==> config.mk <==
export PLATFORM = ihp-sg13g2
export DESIGN_NAME = pc_select_reg
export DESIGN_NICKNAME = d
export VERILOG_FILES = /design/src/rtl/pc_select_reg.sv
export SDC_FILE = /design/constraint.sdc
export NUM_CORES = 1
export LEC_CHECK = 0
export BUFFER_PORTS_ARGS = -buffer_cell sg13g2_buf_4
export CAP_MARGIN = 20
export CELL_PAD_IN_SITES_DETAIL_PLACEMENT = 1
export CELL_PAD_IN_SITES_GLOBAL_PLACEMENT = 1
export CORE_MARGIN = 24
export CORE_UTILIZATION = 44
export CTS_CLUSTER_DIAMETER = 120
export DETAILED_ROUTE_END_ITERATION = 16
export MAX_ROUTING_LAYER = Metal4
export PLACE_DENSITY_LB_ADDON = 0.1
export SLEW_MARGIN = 10
export SYNTH_ARGS = -nofsm -noshare
export SYNTH_HDL_FRONTEND = slang
export SYNTH_SLANG_ARGS = --single-unit
==> constraint.sdc <==
create_clock -name clock -period 3.4 [get_ports clock]
set_input_delay 0.17 -clock clock [delete_from_list [all_inputs] [get_ports clock]]
set_output_delay 0.17 -clock clock [all_outputs]
set_load 0.02 [all_outputs]
==> src/rtl/pc_select_reg.sv <==
// pc_select_reg
//   Program counter register with next-PC source selection. Each cycle the PC
//   either advances by STEP, takes a decoded redirect target, or holds on stall.
//   A redirect that arrives while stalled is parked in a pending register. The
//   newest parked redirect wins. It is applied when the stall drops.
//
//   Optional feature: define PC_TRAP_EN to enable the trap input. A trap loads
//   TRAP_VECTOR regardless of stall and discards any pending redirect. Without
//   PC_TRAP_EN the trap port exists but is ignored.
//
// Parameters
//   WIDTH         PC / target width in bits
//   STEP          sequential increment
//   RESET_VECTOR  PC value after reset
//   TRAP_VECTOR   PC value on trap (truncated to WIDTH)
//
// Ports
//   clock          in   rising-edge clock
//   reset_n        in   asynchronous active-low reset
//   stall          in   1 = hold the PC
//   control[2:0]   in   [2:1] source select, [0] branch condition
//   jump_target    in   target for select 10
//   branch_target  in   target for select 11, and 01 when control[0]=1
//   trap           in   trap request (used only with PC_TRAP_EN)
//   pc             out  registered program counter
//   pc_next_seq    out  combinational pc + STEP, wrapping
//   redirected     out  one-cycle pulse after a non-sequential PC load
//   pending        out  high while a stalled redirect is parked (HOLD)
module pc_select_reg #(
   parameter int unsigned WIDTH        = 32,
   parameter int unsigned STEP         = 4,
   parameter int unsigned RESET_VECTOR = 0,
   parameter int unsigned TRAP_VECTOR  = 32'h00000080
) (
   input  logic             clock,
   input  logic             reset_n,
   input  logic             stall,
   input  logic [2:0]       control,
   input  logic [WIDTH-1:0] jump_target,
   input  logic [WIDTH-1:0] branch_target,
   input  logic             trap,
   output logic [WIDTH-1:0] pc,
   output logic [WIDTH-1:0] pc_next_seq,
   output logic             redirected,
   output logic             pending
);

   localparam logic [WIDTH-1:0] RESET_PC = WIDTH'(RESET_VECTOR);
   localparam logic [WIDTH-1:0] STEP_W   = WIDTH'(STEP);

   typedef enum logic {RUN = 1'b0, HOLD = 1'b1} state_t;

   state_t           state_reg, state_next;
   logic [WIDTH-1:0] pc_reg, pc_next;
   logic [WIDTH-1:0] pend_reg, pend_next;
   logic             redir_reg, redir_next;

   logic             has_redir;
   logic [WIDTH-1:0] redir_target;

`ifdef PC_TRAP_EN
   localparam logic [WIDTH-1:0] TRAP_PC = WIDTH'(TRAP_VECTOR);
`else
   // The trap input and vector are intentionally unused in this build.
   logic unused_trap;
   assign unused_trap = &{1'b0, trap, TRAP_VECTOR[0]};
`endif

   // Modular add: the carry out of the top bit is simply dropped.
   assign pc_next_seq = pc_reg + STEP_W;

   // Redirect decode. Select 01 is the conditional branch.
   always_comb begin
      has_redir    = 1'b0;
      redir_target = branch_target;
      case (control[2:1])
         2'b01: has_redir = control[0];
         2'b10: begin
            has_redir    = 1'b1;
            redir_target = jump_target;
         end
         2'b11: has_redir = 1'b1;
         default: has_redir = 1'b0;
      endcase
   end

   always_comb begin
      state_next = state_reg;
      pc_next    = pc_reg;
      pend_next  = pend_reg;
      redir_next = 1'b0;

      case (state_reg)
         RUN: begin
            if (!stall) begin
               pc_next    = has_redir ? redir_target : pc_next_seq;
               redir_next = has_redir;
            end else if (has_redir) begin
               pend_next  = redir_target;
               state_next = HOLD;
            end
         end
         HOLD: begin
            if (stall) begin
               if (has_redir)
                  pend_next = redir_target;
            end else begin
               // A redirect decoded on the release cycle is newer than the
               // parked one, so it takes precedence.
               pc_next    = has_redir ? redir_target : pend_reg;
               redir_next = 1'b1;
               state_next = RUN;
            end
         end
         default: state_next = RUN;
      endcase

`ifdef PC_TRAP_EN
      if (trap) begin
         pc_next    = TRAP_PC;
         pend_next  = '0;
         redir_next = 1'b1;
         state_next = RUN;
      end
`endif
   end

   always_ff @(posedge clock or negedge reset_n) begin
      if (!reset_n) begin
         state_reg <= RUN;
         pc_reg    <= RESET_PC;
         pend_reg  <= '0;
         redir_reg <= 1'b0;
      end else begin
         state_reg <= state_next;
         pc_reg    <= pc_next;
         pend_reg  <= pend_next;
         redir_reg <= redir_next;
      end
   end

   assign pc         = pc_reg;
   assign redirected = redir_reg;
   assign pending    = (state_reg == HOLD);

endmodule
---- Yosys cells after proc, flatten, opt, wreduce, memory -nomap -nowiden ----
Index checks and enable logic that the tools add are counted.
W data, S select, Z words.
word-level totals
  register bits after elaboration ......... 66
  logic and storage cells ................. 28
  input bits .............................. 71
cells by class
  reduce and logical (&&, ||, !) cells .... 2
  bitwise operators ....................... 1
  equality and inequality tests ........... 5
  $add $sub $neg .......................... 1
  muxes and demuxes ....................... 15
operators by type and width
  kind                     count
  $mux W32                 6
  $pmux W32 S2             1
  $add A32 B3 Y32 const B  1
  $pmux W1 S2              3
  $mux W1                  5
  $eq A2 B2 Y1 const B     2
  $ne A2 B2 Y1 const B     2
  $eq A2 B1 Y1 const B     1
  $reduce_and A2 Y1        1
  $reduce_or A2 Y1         1
  $not A1 Y1               1

---- Logic depth before layout (Yosys ltp) ----
Gate-level depths: netlist (run 1).
  depth in word-level cells ............... 6
  gate-level depth with buffers ........... 9
  depth with buffers taken out ............ 5

---- Least setup slack after synthesis (run 1) ----
No wires, ideal clock.
  kind .................................... register to output
  start ................................... reg pc_reg[3] (netlist: pc[3])
  end ..................................... out pc_next_seq[17]
  setup slack ............................. 1.963 ns
  cell stages (with the launch flop) ...... 7
  buffers on the path ..................... 2
  data arrival time ....................... 1.267 ns
  cells stage by stage .................... dfrbpq_1 buf_8 nand4_1 buf_2 nor4_2 and4_1 xor2_1
on the way
  longest elaborated chain between the ends .. 1
RTL lines
  what                    line  text
  from (decl)             54    logic [WIDTH-1:0] pc_reg, pc_next;
  from (signal assigned)  136   pc_reg <= pc_next;
  $add A32 B3 Y32         70    assign pc_next_seq = pc_reg + STEP_W;
  to (decl)               43    output logic [WIDTH-1:0] pc_next_seq,
No other way between the ends.

---- Worst setup path in the final report (run 1) ----
  start ................................... reg pc_reg[3] (netlist: pc[3])
  end ..................................... out pc_next_seq[16]
Same word-level chain as after synthesis.

==> results.md, run 1 <==
- Status: finished, violations left
- Failing checks: fanout limit
- 1st-iter DRT viols: 247
- Ports: roughly 140
- Min-delay worst type: input pin to flop
- Port Buffers: 135
- Vias/cell: 6.33
- TAP cells: 0
- Worst-case clock buffer depth: 2
- Post-Route Skew: 5.24 ps
- First-pass GRT wire length: 34100 µm
- Ys Warns: 1
- Final setup violation count: 0
- Largest net degree at the start of global routing: 17
- CTS Buf Count: 17
- Hold-fix buffers, CTS: 0
- Final period util: around two thirds
- Count of different cell masters after synthesis: 30
- Core area: ~0.017 mm²
- Sequential area share after synthesis: 41.7%
- Initial antenna violation count: 0
- Setup crit end kind: output port
- Yosys top cell by area: dfrbpq_1
- Worst slew margin: about three quarters
- Fmax: 440 MHz
- Post-CTS Resized: 0
- Most common library cells after synthesis: dfrbpq_1, nand2_1, o21ai_1
- Antenna cell count: 0
- Crit path kind: flop to output port
- CTS Root Cell: buf_4
- Pleak: approximately 440 nW
- Fin. Hold Viols: 0
- CTS tree: built
- Cell Area, Synth: between 0.007 and 0.008 mm²
- Die area: 0.0327 mm²
- Max Fanout on Critical Path: 8
- Area grow syn2layout: 28.9%
- Via count of the first global-routing pass: 4645
- GRT Overall Usage: 12.7%
- Slew of the pin with the lowest slew margin: 598 ps
- Slew Limit Fails: 0
- RSZ-0062 raised after global routing: no
- Clock transition at path regs: roughly 30 ps
- Max IR drop VDD: around 2 mV
- Type of origin of the critical path: flop
- Detailed Routing Iterations Pass 1: 4
- Num Clock Sinks: 66
- Number of H-tree levels: 4
- Die width: 181 µm
- Die height: 181 µm
- Final #Nets: ~740
- GRT overflow: 0
- Layout cell share with drive strength beyond 1: 22.9%
- Syn avg cell area: about 15 µm²
- Vias: approximately 4300
- Setup WS pre-CTS: 1490 ps
- Starting density of the core: 45.5%
- PnR worst setup slack: 1130 ps
- Drt total wl: 22200 µm
- Gp weighted congestion: 0.668
- Synthesized instance count: 518
- Top-count cell post-synth: dfrbpq_1
- Drc violations: 0
- Worst Path Arrival: 2100 ps
- Post-synth top area share: 41.7%
- Synth area leaders: dfrbpq_1, o21ai_1, nand2_1, a21o_1, a22oi_1
- Mapped Nets: 589
- Num rows: 34
- Final Critical Period: 2270 ps
- TNS Setup: 0 ps
- ANT nets after route: 0
- Yosys reg bits: 66
- CP required: 3230 ps
- Synth Flop Type: dfrbpq_1
- Total of max-cap violations: 0
- Clock latency on the worst-skew pair: roughly 330 ps
- Post-CTS setup repair buffer count: 0
- Max-fanout violation count: 1
- P per Cell Area: around 240 mW/mm²
- Per-cell routed wire length: 32.6 µm
- HPWL Detailed: between 15000 and 20000 µm
-- routing by layer --
layer	wire, µm	share of wire [%]	track usage [%]
Metal5	0	0	-
Metal2	12000	54	23.2
Metal3	9750	44	14.2
Metal4	477	2.1	0.0947
-- layout make-up --
cell class | count | area (µm²)
fillers | 1167 | 7040
clock buffers | 17 | 392
flip-flops and latches | 66 | 3230
inverters | 38 | 207
repair buffers | 188 | 2350
clock inverters | 14 | 76.2
multi-input cells | 359 | 3730
-- where the power goes --
group / switching, mW / internal (mW)
Clock: 0.246 / 0.367
Sequential: 0.0842 / 1.18
Combinational: 0.266 / 0.249
-- cell families after synthesis --
kind of cell	after synthesis	share of synthesized area, %
buffers and inverters	93	10.1
muxes	4	0.937
DFF	66	41.7
xor gates and xnor gates	29	5.43
and+or+nand+nor	188	22.3
AOI/OAI and AO/OA	138	19.4
-- stage by stage --
| step | instances | total power [mW] | instance area (µm²) | util (%) | hold slack [ps] |
|---|---|---|---|---|---|
| 2_1_floorplan | 518 | 1.54 | 7750 | - | 261 |
| 4_1_cts | 681 | 2.41 | 9970 | 58.6 | 3.02 |
| 3_5_place_dp | 650 | 1.80 | 9510 | 55.8 | 281 |
| 6_report | 682 | 2.40 | 9990 | 58.7 | 19.6 |
| 5_1_grt | 682 | 2.50 | 9990 | 58.7 | 0.637 |
| 3_3_place_gp | 650 | 1.77 | 9510 | 55.8 | 272 |
-- worst max-delay path, stage by stage (launching register included) --
cell and delay, ps:
dfrbpq_1 260, nand4_1 360, buf_1 250, nor4_1 540, xor2_1 220, buf_4 140
-- layout by cell type, fill, tap and decap left out, drive strengths merged --
| cell type | Yosys | layout |
|---|---|---|
| a21o | 27 | 27 |
| a21oi | 16 | 16 |
| a221oi | 19 | 19 |
| a22oi | 30 | 30 |
| and2 | 35 | 35 |
| and3 | 5 | 5 |
| and4 | 1 | 1 |
| buf | 55 | 204 |
| dfrbpq | 66 | 66 |
| dlygate4sd3 | 0 | 1 |
| inv | 38 | 52 |
| mux2 | 4 | 4 |
| nand2 | 57 | 57 |
| nand2b | 3 | 3 |
| nand3 | 20 | 20 |
| nand3b | 4 | 4 |
| nand4 | 19 | 19 |
| nor2 | 20 | 20 |
| nor2b | 2 | 2 |
| nor3 | 5 | 5 |
| nor4 | 9 | 9 |
| o21ai | 46 | 46 |
| or2 | 2 | 2 |
| or4 | 6 | 6 |
| xnor2 | 22 | 22 |
| xor2 | 7 | 7 |
-- path summary, 6_finish.rpt --
check                        startpoint               to  slack (ps)  depth (start not counted)
setup / recovery                  pc[3]  pc_next_seq[16]        1130                          5
hold / removal                    stall            pc[7]          20                          2
setup reg to reg                  pc[3]           pc[17]        1480                          6
hold reg to reg            pend_reg[14]     pend_reg[14]         290                          2
max in group asynchronous       reset_n      pend_reg[6]        2210                          5
min in group asynchronous       reset_n     pend_reg[16]         400                          2
No activity file was read; power rests on OpenSTA's default activity.
==> run 2: changes to the inputs <==
--- a/config.mk
+++ b/config.mk
@@ -10,7 +10,7 @@
 export CELL_PAD_IN_SITES_DETAIL_PLACEMENT = 1
 export CELL_PAD_IN_SITES_GLOBAL_PLACEMENT = 1
 export CORE_MARGIN = 24
-export CORE_UTILIZATION = 44
+export CORE_UTILIZATION = 37
 export CTS_CLUSTER_DIAMETER = 120
 export DETAILED_ROUTE_END_ITERATION = 16
 export MAX_ROUTING_LAYER = Metal4
==> constraint.sdc (replaced) <==
create_clock -name clock -period 1.86 [get_ports clock]
set_input_delay 0.093 -clock clock [delete_from_list [all_inputs] [get_ports clock]]
set_output_delay 0.093 -clock clock [all_outputs]
set_load 0.02 [all_outputs]
==> run 2 against run 1 <==
The run still ends with fanout limit unresolved. Design area increased by 7.0%. Clock power rose to 3.0 times the previous value. Non-clock buffer count is 33 higher. First-iteration DRC count decreased by 7.7%. Via count down 0.19%. Sequential share of layout area shrank 2.1 points. Clock skew hardly changed. Critical path type unchanged. Highest routed layer unchanged.
==> results.md, run 2 (same netlist as run 1, synthesis figures left out) <==
- Crit path kind: flop to output port (unchanged)
- Status: finished, violations left (unchanged)
- Die height: 193 µm (was 181 µm)
- Final setup violation count: 0 (unchanged)
- Port Buffers: 135 (unchanged)
- Clock transition at path regs: 30 ps (about the same)
- First-pass GRT wire length: 34300 µm (was 34100 µm)
- Buf/Inv on CP: 4 (was 2)
- Worst Path Arrival: 1710 ps (was 2100 ps)
- Drc violations: 0 (unchanged)
- GRT overflow: 0 (unchanged)
- Final Critical Period: 1800 ps
- Clock latency on the worst-skew pair: 290 ps (was 330 ps)
- Type of origin of the critical path: flop (unchanged)
- Layout cell share with drive strength beyond 1: 24.2% (was 22.9%)
- CP required: 1770 ps (was 3230 ps)
- Slew of the pin with the lowest slew margin: 381 ps (was 598 ps)
- Metal4 wire len: 160 µm (was 477 µm)
- HPWL Detailed: 18400 µm (was 17800 µm)
- Slowest CP cell: dfrbpq_1 (was nor4_1)
- CP most frequent cell: buf_1
- Slew Limit Fails: 0 (unchanged)
- Slowest stage delay, CP: 250 ps (was 540 ps)
- Commonest non-fill, non-tap cell in the layout: buf_4 (unchanged)
- Family with the most delay on the worst path: buffers and inverters (was simple AND/OR/NAND/NOR gates)
- Num rows: 37 (was 34)
- Ports: 137 (unchanged)
- Largest net degree at the start of global routing: 17 (unchanged)
- Failing checks: fanout limit (unchanged)
- Final hold slack: 18.9 ps (was 19.6 ps)
- ANT nets after route: 0 (unchanged)
- Core area: 0.0202 mm² (was 0.0170 mm²)
- Num Clock Sinks: 66 (unchanged)
- Max IR drop VDD: 14.6 mV (was 2.00 mV)
- Gp weighted congestion: 0.637 (was 0.668)
- Min-delay worst type: input pin to flop (unchanged)
- Fin. Hold Viols: 0 (unchanged)
- Post-Route Skew: 5.53 ps (was 5.24 ps)
- Die width: 193 µm (was 181 µm)
- CTS Buf Count: 17 (unchanged)
- Final period util: 96.9%
- Max Fanout on Critical Path: 7 (was 8)
- DR WL Metal3: 10500 µm (was 9750 µm)
- Initial antenna violation count: 0 (unchanged)
- Vias/cell: 6.02 (was 6.33)
- Worst-case clock buffer depth: 2 (unchanged)
- Finished Core Util: 52.9% (was 58.7%)
- GRT Overall Usage: 11.4% (was 12.7%)
- Number of H-tree levels: 4 (unchanged)
- CTS Root Cell: buf_8 (was buf_4)
- Crit-path cells: nand4_1 > buf_2 > buf_1 > buf_1 > nor2_2 > nand3_1 > xnor2_1 > buf_4 (was nand4_1 > buf_1 > nor4_1 > xor2_1 > buf_4)
- Starting density of the core: 38.3% (was 45.5%)
- CTS tree: built (unchanged)
- Pleak: 604 nW (was 442 nW)
- Final #Nets: 774 (was 741)
- 1st-iter DRT viols: 228 (was 247)
- RSZ-0062 raised after global routing: yes (was no)
- Drt total wl: 22600 µm (was 22200 µm)
- Per-cell routed wire length: 31.5 µm (was 32.6 µm)
- Antenna cell count: 0 (unchanged)
- Max-fanout violation count: 1 (unchanged)
- Reg2reg setup slack: 350 ps (was 1480 ps)
- Area grow syn2layout: 37.9% (was 28.9%)
- Die area: 0.0371 mm² (was 0.0327 mm²)
- Via count of the first global-routing pass: 4768 (was 4645)
- TAP cells: 0 (unchanged)
- Fmax: 555 MHz
- Placed cell count: 667 (was 650)
- Detailed Routing Iterations Pass 1: 4 (unchanged)
- WL Metal2: 11900 µm (was 12000 µm)
- P per Cell Area: 481 mW/mm² (was 240 mW/mm²)
- Total of max-cap violations: 0 (unchanged)
- Most frequent cells in the layout: buf_4, buf_1, dfrbpq_1 (was buf_4, dfrbpq_1, nand2_1)
- Setup crit end kind: output port (unchanged)
- Worst slew margin: 84.8% (was 76.1%)
- Vias: 4307 (was 4315)
- Final instance count without filler cells: 715 (was 682)
run 2: cell count changes in the layout (fill, tap and decap cells not counted), moves of 3 or more:
cell,previous run,this run
buf_2,0,8
buf_16,0,16
nor4_1,6,3
nor4_2,3,6
buf_8,16,2
buf_1,52,73
run 2: final cells by class:
class	count	area, µm²
Sequential cell	66	3240
Multi-Input combinational cell	359	3770
Clock inverter	14	76.2
Fill cell	1405	9520
Clock buffer	17	749
Timing Repair Buffer	221	2650
Inverter	38	207
run 2: repair_timing:
item | 4_1_cts | 5_1_grt
pin swaps | 2 | 6
setup buffers | 4 | 11
endpoints found under the setup margin | 10 | 15
resized for setup | 0 | 8
endpoints found under the hold margin | 3 | 0
hold buffers | 2 | 0
run 2: stage by stage:
step	total power [mW]	setup WS [ps]	area [µm²]	TNS, ps
final	5.14	57.1	10700	0
after global routing	5.34	-76.4	10700	-100
after CTS	5.17	9.96	10500	0
after detailed placement	3.29	214	9650	0
after global placement	3.27	240	9650	0
after floorplan	2.82	464	7750	0
run 2: path summary, 6_finish.rpt:
check | from | to | cells past startpoint
setup reg to reg | pc[3] | pc[28] | 8
setup / recovery | pc[3] | pc_next_seq[24] | 8
max in group asynchronous | reset_n | pc[23] | 4
hold reg to reg | pend_reg[14] | pend_reg[14] | 2
min in group asynchronous | reset_n | pend_reg[17] | 2
hold / removal | branch_target[23] | pend_reg[23] | 3
run 2: where the power goes:
part | switching (mW) | internal (mW) | total (mW)
clock | 0.552 | 1.31 | 1.86
combinational | 0.501 | 0.468 | 0.969
sequential | 0.141 | 2.17 | 2.31
run 2: tightest hold or removal path, cell delays in order:
cell     delay (ps)
buf_4            60
a21oi_1          70
o21ai_1          50
run 2: metal layers:
| metal | part of all wire [%] | global-route usage [%] | vias to the layer above |
|---|---|---|---|
| Metal1 | - | - | 2239 |
| Metal2 | 53 | 19.9 | 2023 |
| Metal3 | 46 | 13.7 | 45 |
| Metal4 | 0.71 | 0 | 0 |
| Metal5 | 0 | - | - |
==> run 3: changes to the inputs <==
--- a/config.mk
+++ b/config.mk
@@ -11,7 +11,7 @@
 export CELL_PAD_IN_SITES_GLOBAL_PLACEMENT = 1
 export CORE_MARGIN = 24
 export CORE_UTILIZATION = 37
-export CTS_CLUSTER_DIAMETER = 120
+export CTS_BUF_LIST = sg13g2_buf_16
 export DETAILED_ROUTE_END_ITERATION = 16
 export MAX_ROUTING_LAYER = Metal4
 export PLACE_DENSITY_LB_ADDON = 0.1
==> run 3 against run 2 <==
The run still ends with fanout limit unresolved. Design area fell by 1.1%. Maximum frequency increased by 6.0%. Setup slack improved by 100 ps. Sequential power is essentially flat. Die area stayed put. Critical path type unchanged. Critical endpoint is now pc_next_seq[28].
==> results.md, run 3 (same netlist as run 1, synthesis figures left out) <==
- GRT overflow: 0 (unchanged)
- Vias/cell: 6.10 (was 6.02)
- TAP cells: 0 (unchanged)
- Final hold slack: 78.5 ps (was 18.9 ps)
- Port Buffers: 135 (unchanged)
- FF+latch area: 0.00323 mm² (was 0.00324 mm²)
- P per Cell Area: 488 mW/mm² (was 481 mW/mm²)
- Per-cell routed wire length: 31.9 µm (was 31.5 µm)
- Final Critical Period: 1700 ps (was 1800 ps)
- Worst Path Arrival: 1610 ps (was 1710 ps)
- Ports: 137 (unchanged)
- Clock transition at path regs: 20 ps (was 30 ps)
- Critical path origin: pc[3] (unchanged)
- Filler Cell Count: 1411 (was 1405)
- Type of origin of the critical path: flop (unchanged)
- Fin. Hold Viols: 0 (unchanged)
- WL Metal2: 11700 µm (was 11900 µm)
- Reg2reg setup slack: 300 ps (was 350 ps)
- 1st-iter DRT viols: 214 (was 228)
- Slew Limit Fails: 0 (unchanged)
- Dpl cell area: 0.00965 mm² (unchanged)
- Commonest non-fill, non-tap cell in the layout: buf_4 (unchanged)
- Crit path kind: flop to output port (unchanged)
- Pleak: 611 nW (was 604 nW)
- Comb power frac: 18.6% (was 18.9%)
- Gp weighted congestion: 0.637 (unchanged)
- Slew of the pin with the lowest slew margin: 371 ps (was 381 ps)
- Int Power: 3.97 mW (was 3.94 mW)
- GRT Overall Usage: 11.4% (about the same)
- Num Clock Sinks: 66 (unchanged)
- Die width: 193 µm (unchanged)
- Area grow syn2layout: 36.5% (was 37.9%)
- Drc violations: 0 (unchanged)
- Family with the most delay on the worst path: simple AND/OR/NAND/NOR gates (was buffers and inverters)
- Buf/Inv on CP: 3 (was 4)
- FF-to-FF path depth: 8 (unchanged)
- Status: finished, violations left (unchanged)
- Clock latency on the worst-skew pair: 210 ps (was 290 ps)
- Post-route cell area: 0.0106 mm² (was 0.0107 mm²)
- Net Sw Frac: 23.0% (was 23.2%)
- Metal2 track demand over resource: 19.8% (was 19.9%)
- Final period util: 91.4% (was 96.9%)
- Die height: 193 µm (unchanged)
- Worst slew margin: 85.2% (was 84.8%)
- Worst-case clock buffer depth: 2 (unchanged)
- Core area: 0.0202 mm² (unchanged)
- Crit-path cells: nand4_1 > buf_2 > buf_1 > nor4_2 > nand4_1 > xnor2_1 > buf_4 (was nand4_1 > buf_2 > buf_1 > buf_1 > nor2_2 > nand3_1 > xnor2_1 > buf_4)
- HPWL Detailed: 18400 µm (unchanged)
- Failing checks: fanout limit (unchanged)
- CTS tree: built (unchanged)
- Final #Nets: 764 (was 774)
- Via count of the first global-routing pass: 4757 (was 4768)
- Levels on crit path: 7 (was 8)
- Hold path depth: 2 (was 3)
- Largest net degree at the start of global routing: 17 (unchanged)
- Slowest stage delay, CP: 250 ps (about the same)
- Die area: 0.0371 mm² (unchanged)
- Setup crit end kind: output port (unchanged)
- CTS Buf Count: 17 (unchanged)
- Metal4 wire len: 241 µm (was 160 µm)
- Antenna cell count: 0 (unchanged)
- Reg2reg end: pc[31] (was pc[28])
- Min-delay worst type: input pin to flop (unchanged)
- Num rows: 37 (unchanged)
- Fmax: 588 MHz (was 555 MHz)
- Seq pwr share: 44.8% (was 45.0%)
- Clock share of power: 36.5% (was 36.2%)
- Design Power: 5.16 mW (was 5.14 mW)
- Drt total wl: 22500 µm (was 22600 µm)
- Most frequent cells in the layout: buf_4, buf_1, dfrbpq_1 (unchanged)
- Initial antenna violation count: 0 (unchanged)
- DR WL Metal3: 10500 µm (about the same)
- Critical R2R Launch: pc[3] (unchanged)
- CP most frequent cell: nand4_1 (was buf_1)
- First-pass GRT wire length: 34200 µm (was 34300 µm)
- Slowest CP cell: dfrbpq_1 (unchanged)
- Hold-fix buffers, CTS: 0 (was 2)
- Final setup violation count: 0 (unchanged)
- CP required: 1770 ps (about the same)
- Vias: 4301 (was 4307)
- Critical path destination: pc_next_seq[28] (was pc_next_seq[24])
- CTS Root Cell: buf_16 (was buf_8)
- Post-Route Skew: 6.46 ps (was 5.53 ps)
- Multi-input gate area: 0.00374 mm² (was 0.00377 mm²)
- Max Fanout on Critical Path: 7 (unchanged)
- Max IR drop VDD: 5.45 mV (was 14.6 mV)
- Total of max-cap violations: 0 (unchanged)
- Max-fanout violation count: 1 (unchanged)
- Detailed Routing Iterations Pass 1: 4 (unchanged)
- Metal4 Resource Use GR: 0% (unchanged)
- Busiest grt layer: Metal2 (unchanged)
- Number of H-tree levels: 4 (unchanged)
- Metal3 Resource Use GR: 13.7% (about the same)
- Switch Pwr: 1.18 mW (was 1.19 mW)
- Starting density of the core: 38.3% (unchanged)
- Layout cell share with drive strength beyond 1: 23.4% (was 24.2%)
- ANT nets after route: 0 (unchanged)
run 3: cell types whose count changed in the layout (fill, tap and decap cells not counted), moves of 2 or more:
cell	previous run	this run
dlygate4sd3_1	2	0
buf_2	8	5
buf_1	73	69
nor4_2	6	4
nor4_1	3	5
run 3: area by class of cell:
type | instances | area share, %
multi-input combinational | 359 | 35.4
sequential | 66 | 30.6
timing repair buffer | 211 | 24.1
clock buffer | 17 | 7.29
inverter | 38 | 1.96
clock inverter | 14 | 0.721
run 3: worst min-delay path by stage:
| stage | from | to | slack [ps] |
|---|---|---|---|
| after detailed placement | pend_reg[4] | pend_reg[4] | 280 |
| after global placement | pend_reg[21] | pend_reg[21] | 270 |
| after floorplan | reset_n | pc[0] | 190 |
| after global routing | stall | pc[7] | 70 |
| after CTS | stall | pc[7] | 50 |
| final | stall | pc[7] | 80 |
run 3: stage by stage:
| stage | std cells | setup WS (ps) | TNS, ps | util, % |
|---|---|---|---|---|
| 3_3_place_gp | 667 | 240 | 0 | 47.8 |
| 2_1_floorplan | 518 | 464 | 0 | - |
| 4_1_cts | 698 | 7.37 | 0 | 52.0 |
| 6_report | 705 | 160 | 0 | 52.3 |
| 3_5_place_dp | 667 | 214 | 0 | 47.8 |
| 5_1_grt | 705 | -12.8 | -23.4 | 52.3 |
run 3: per-layer routing:
layer | share of wire (%) | vias to the layer above
Metal5 | 0 | -
Metal4 | 1.1 | 0
Metal3 | 47 | 50
Metal2 | 52 | 2033
Metal1 | - | 2218
run 3: power groups by stage:
stage / Sequential [mW] / Clock [mW] / Combinational [mW]
floorplan: 2.33 / 0 / 0.491
global placement: 2.31 / 0 / 0.952
detailed placement: 2.32 / 0 / 0.971
CTS: 2.31 / 1.91 / 0.979
global route: 2.34 / 1.96 / 1.06
finish: 2.31 / 1.89 / 0.961
run 3: what timing repair did:
action,CTS,global route
setup buffers,0,7
gates resized for setup,0,2
endpoints found under the setup margin,0,14
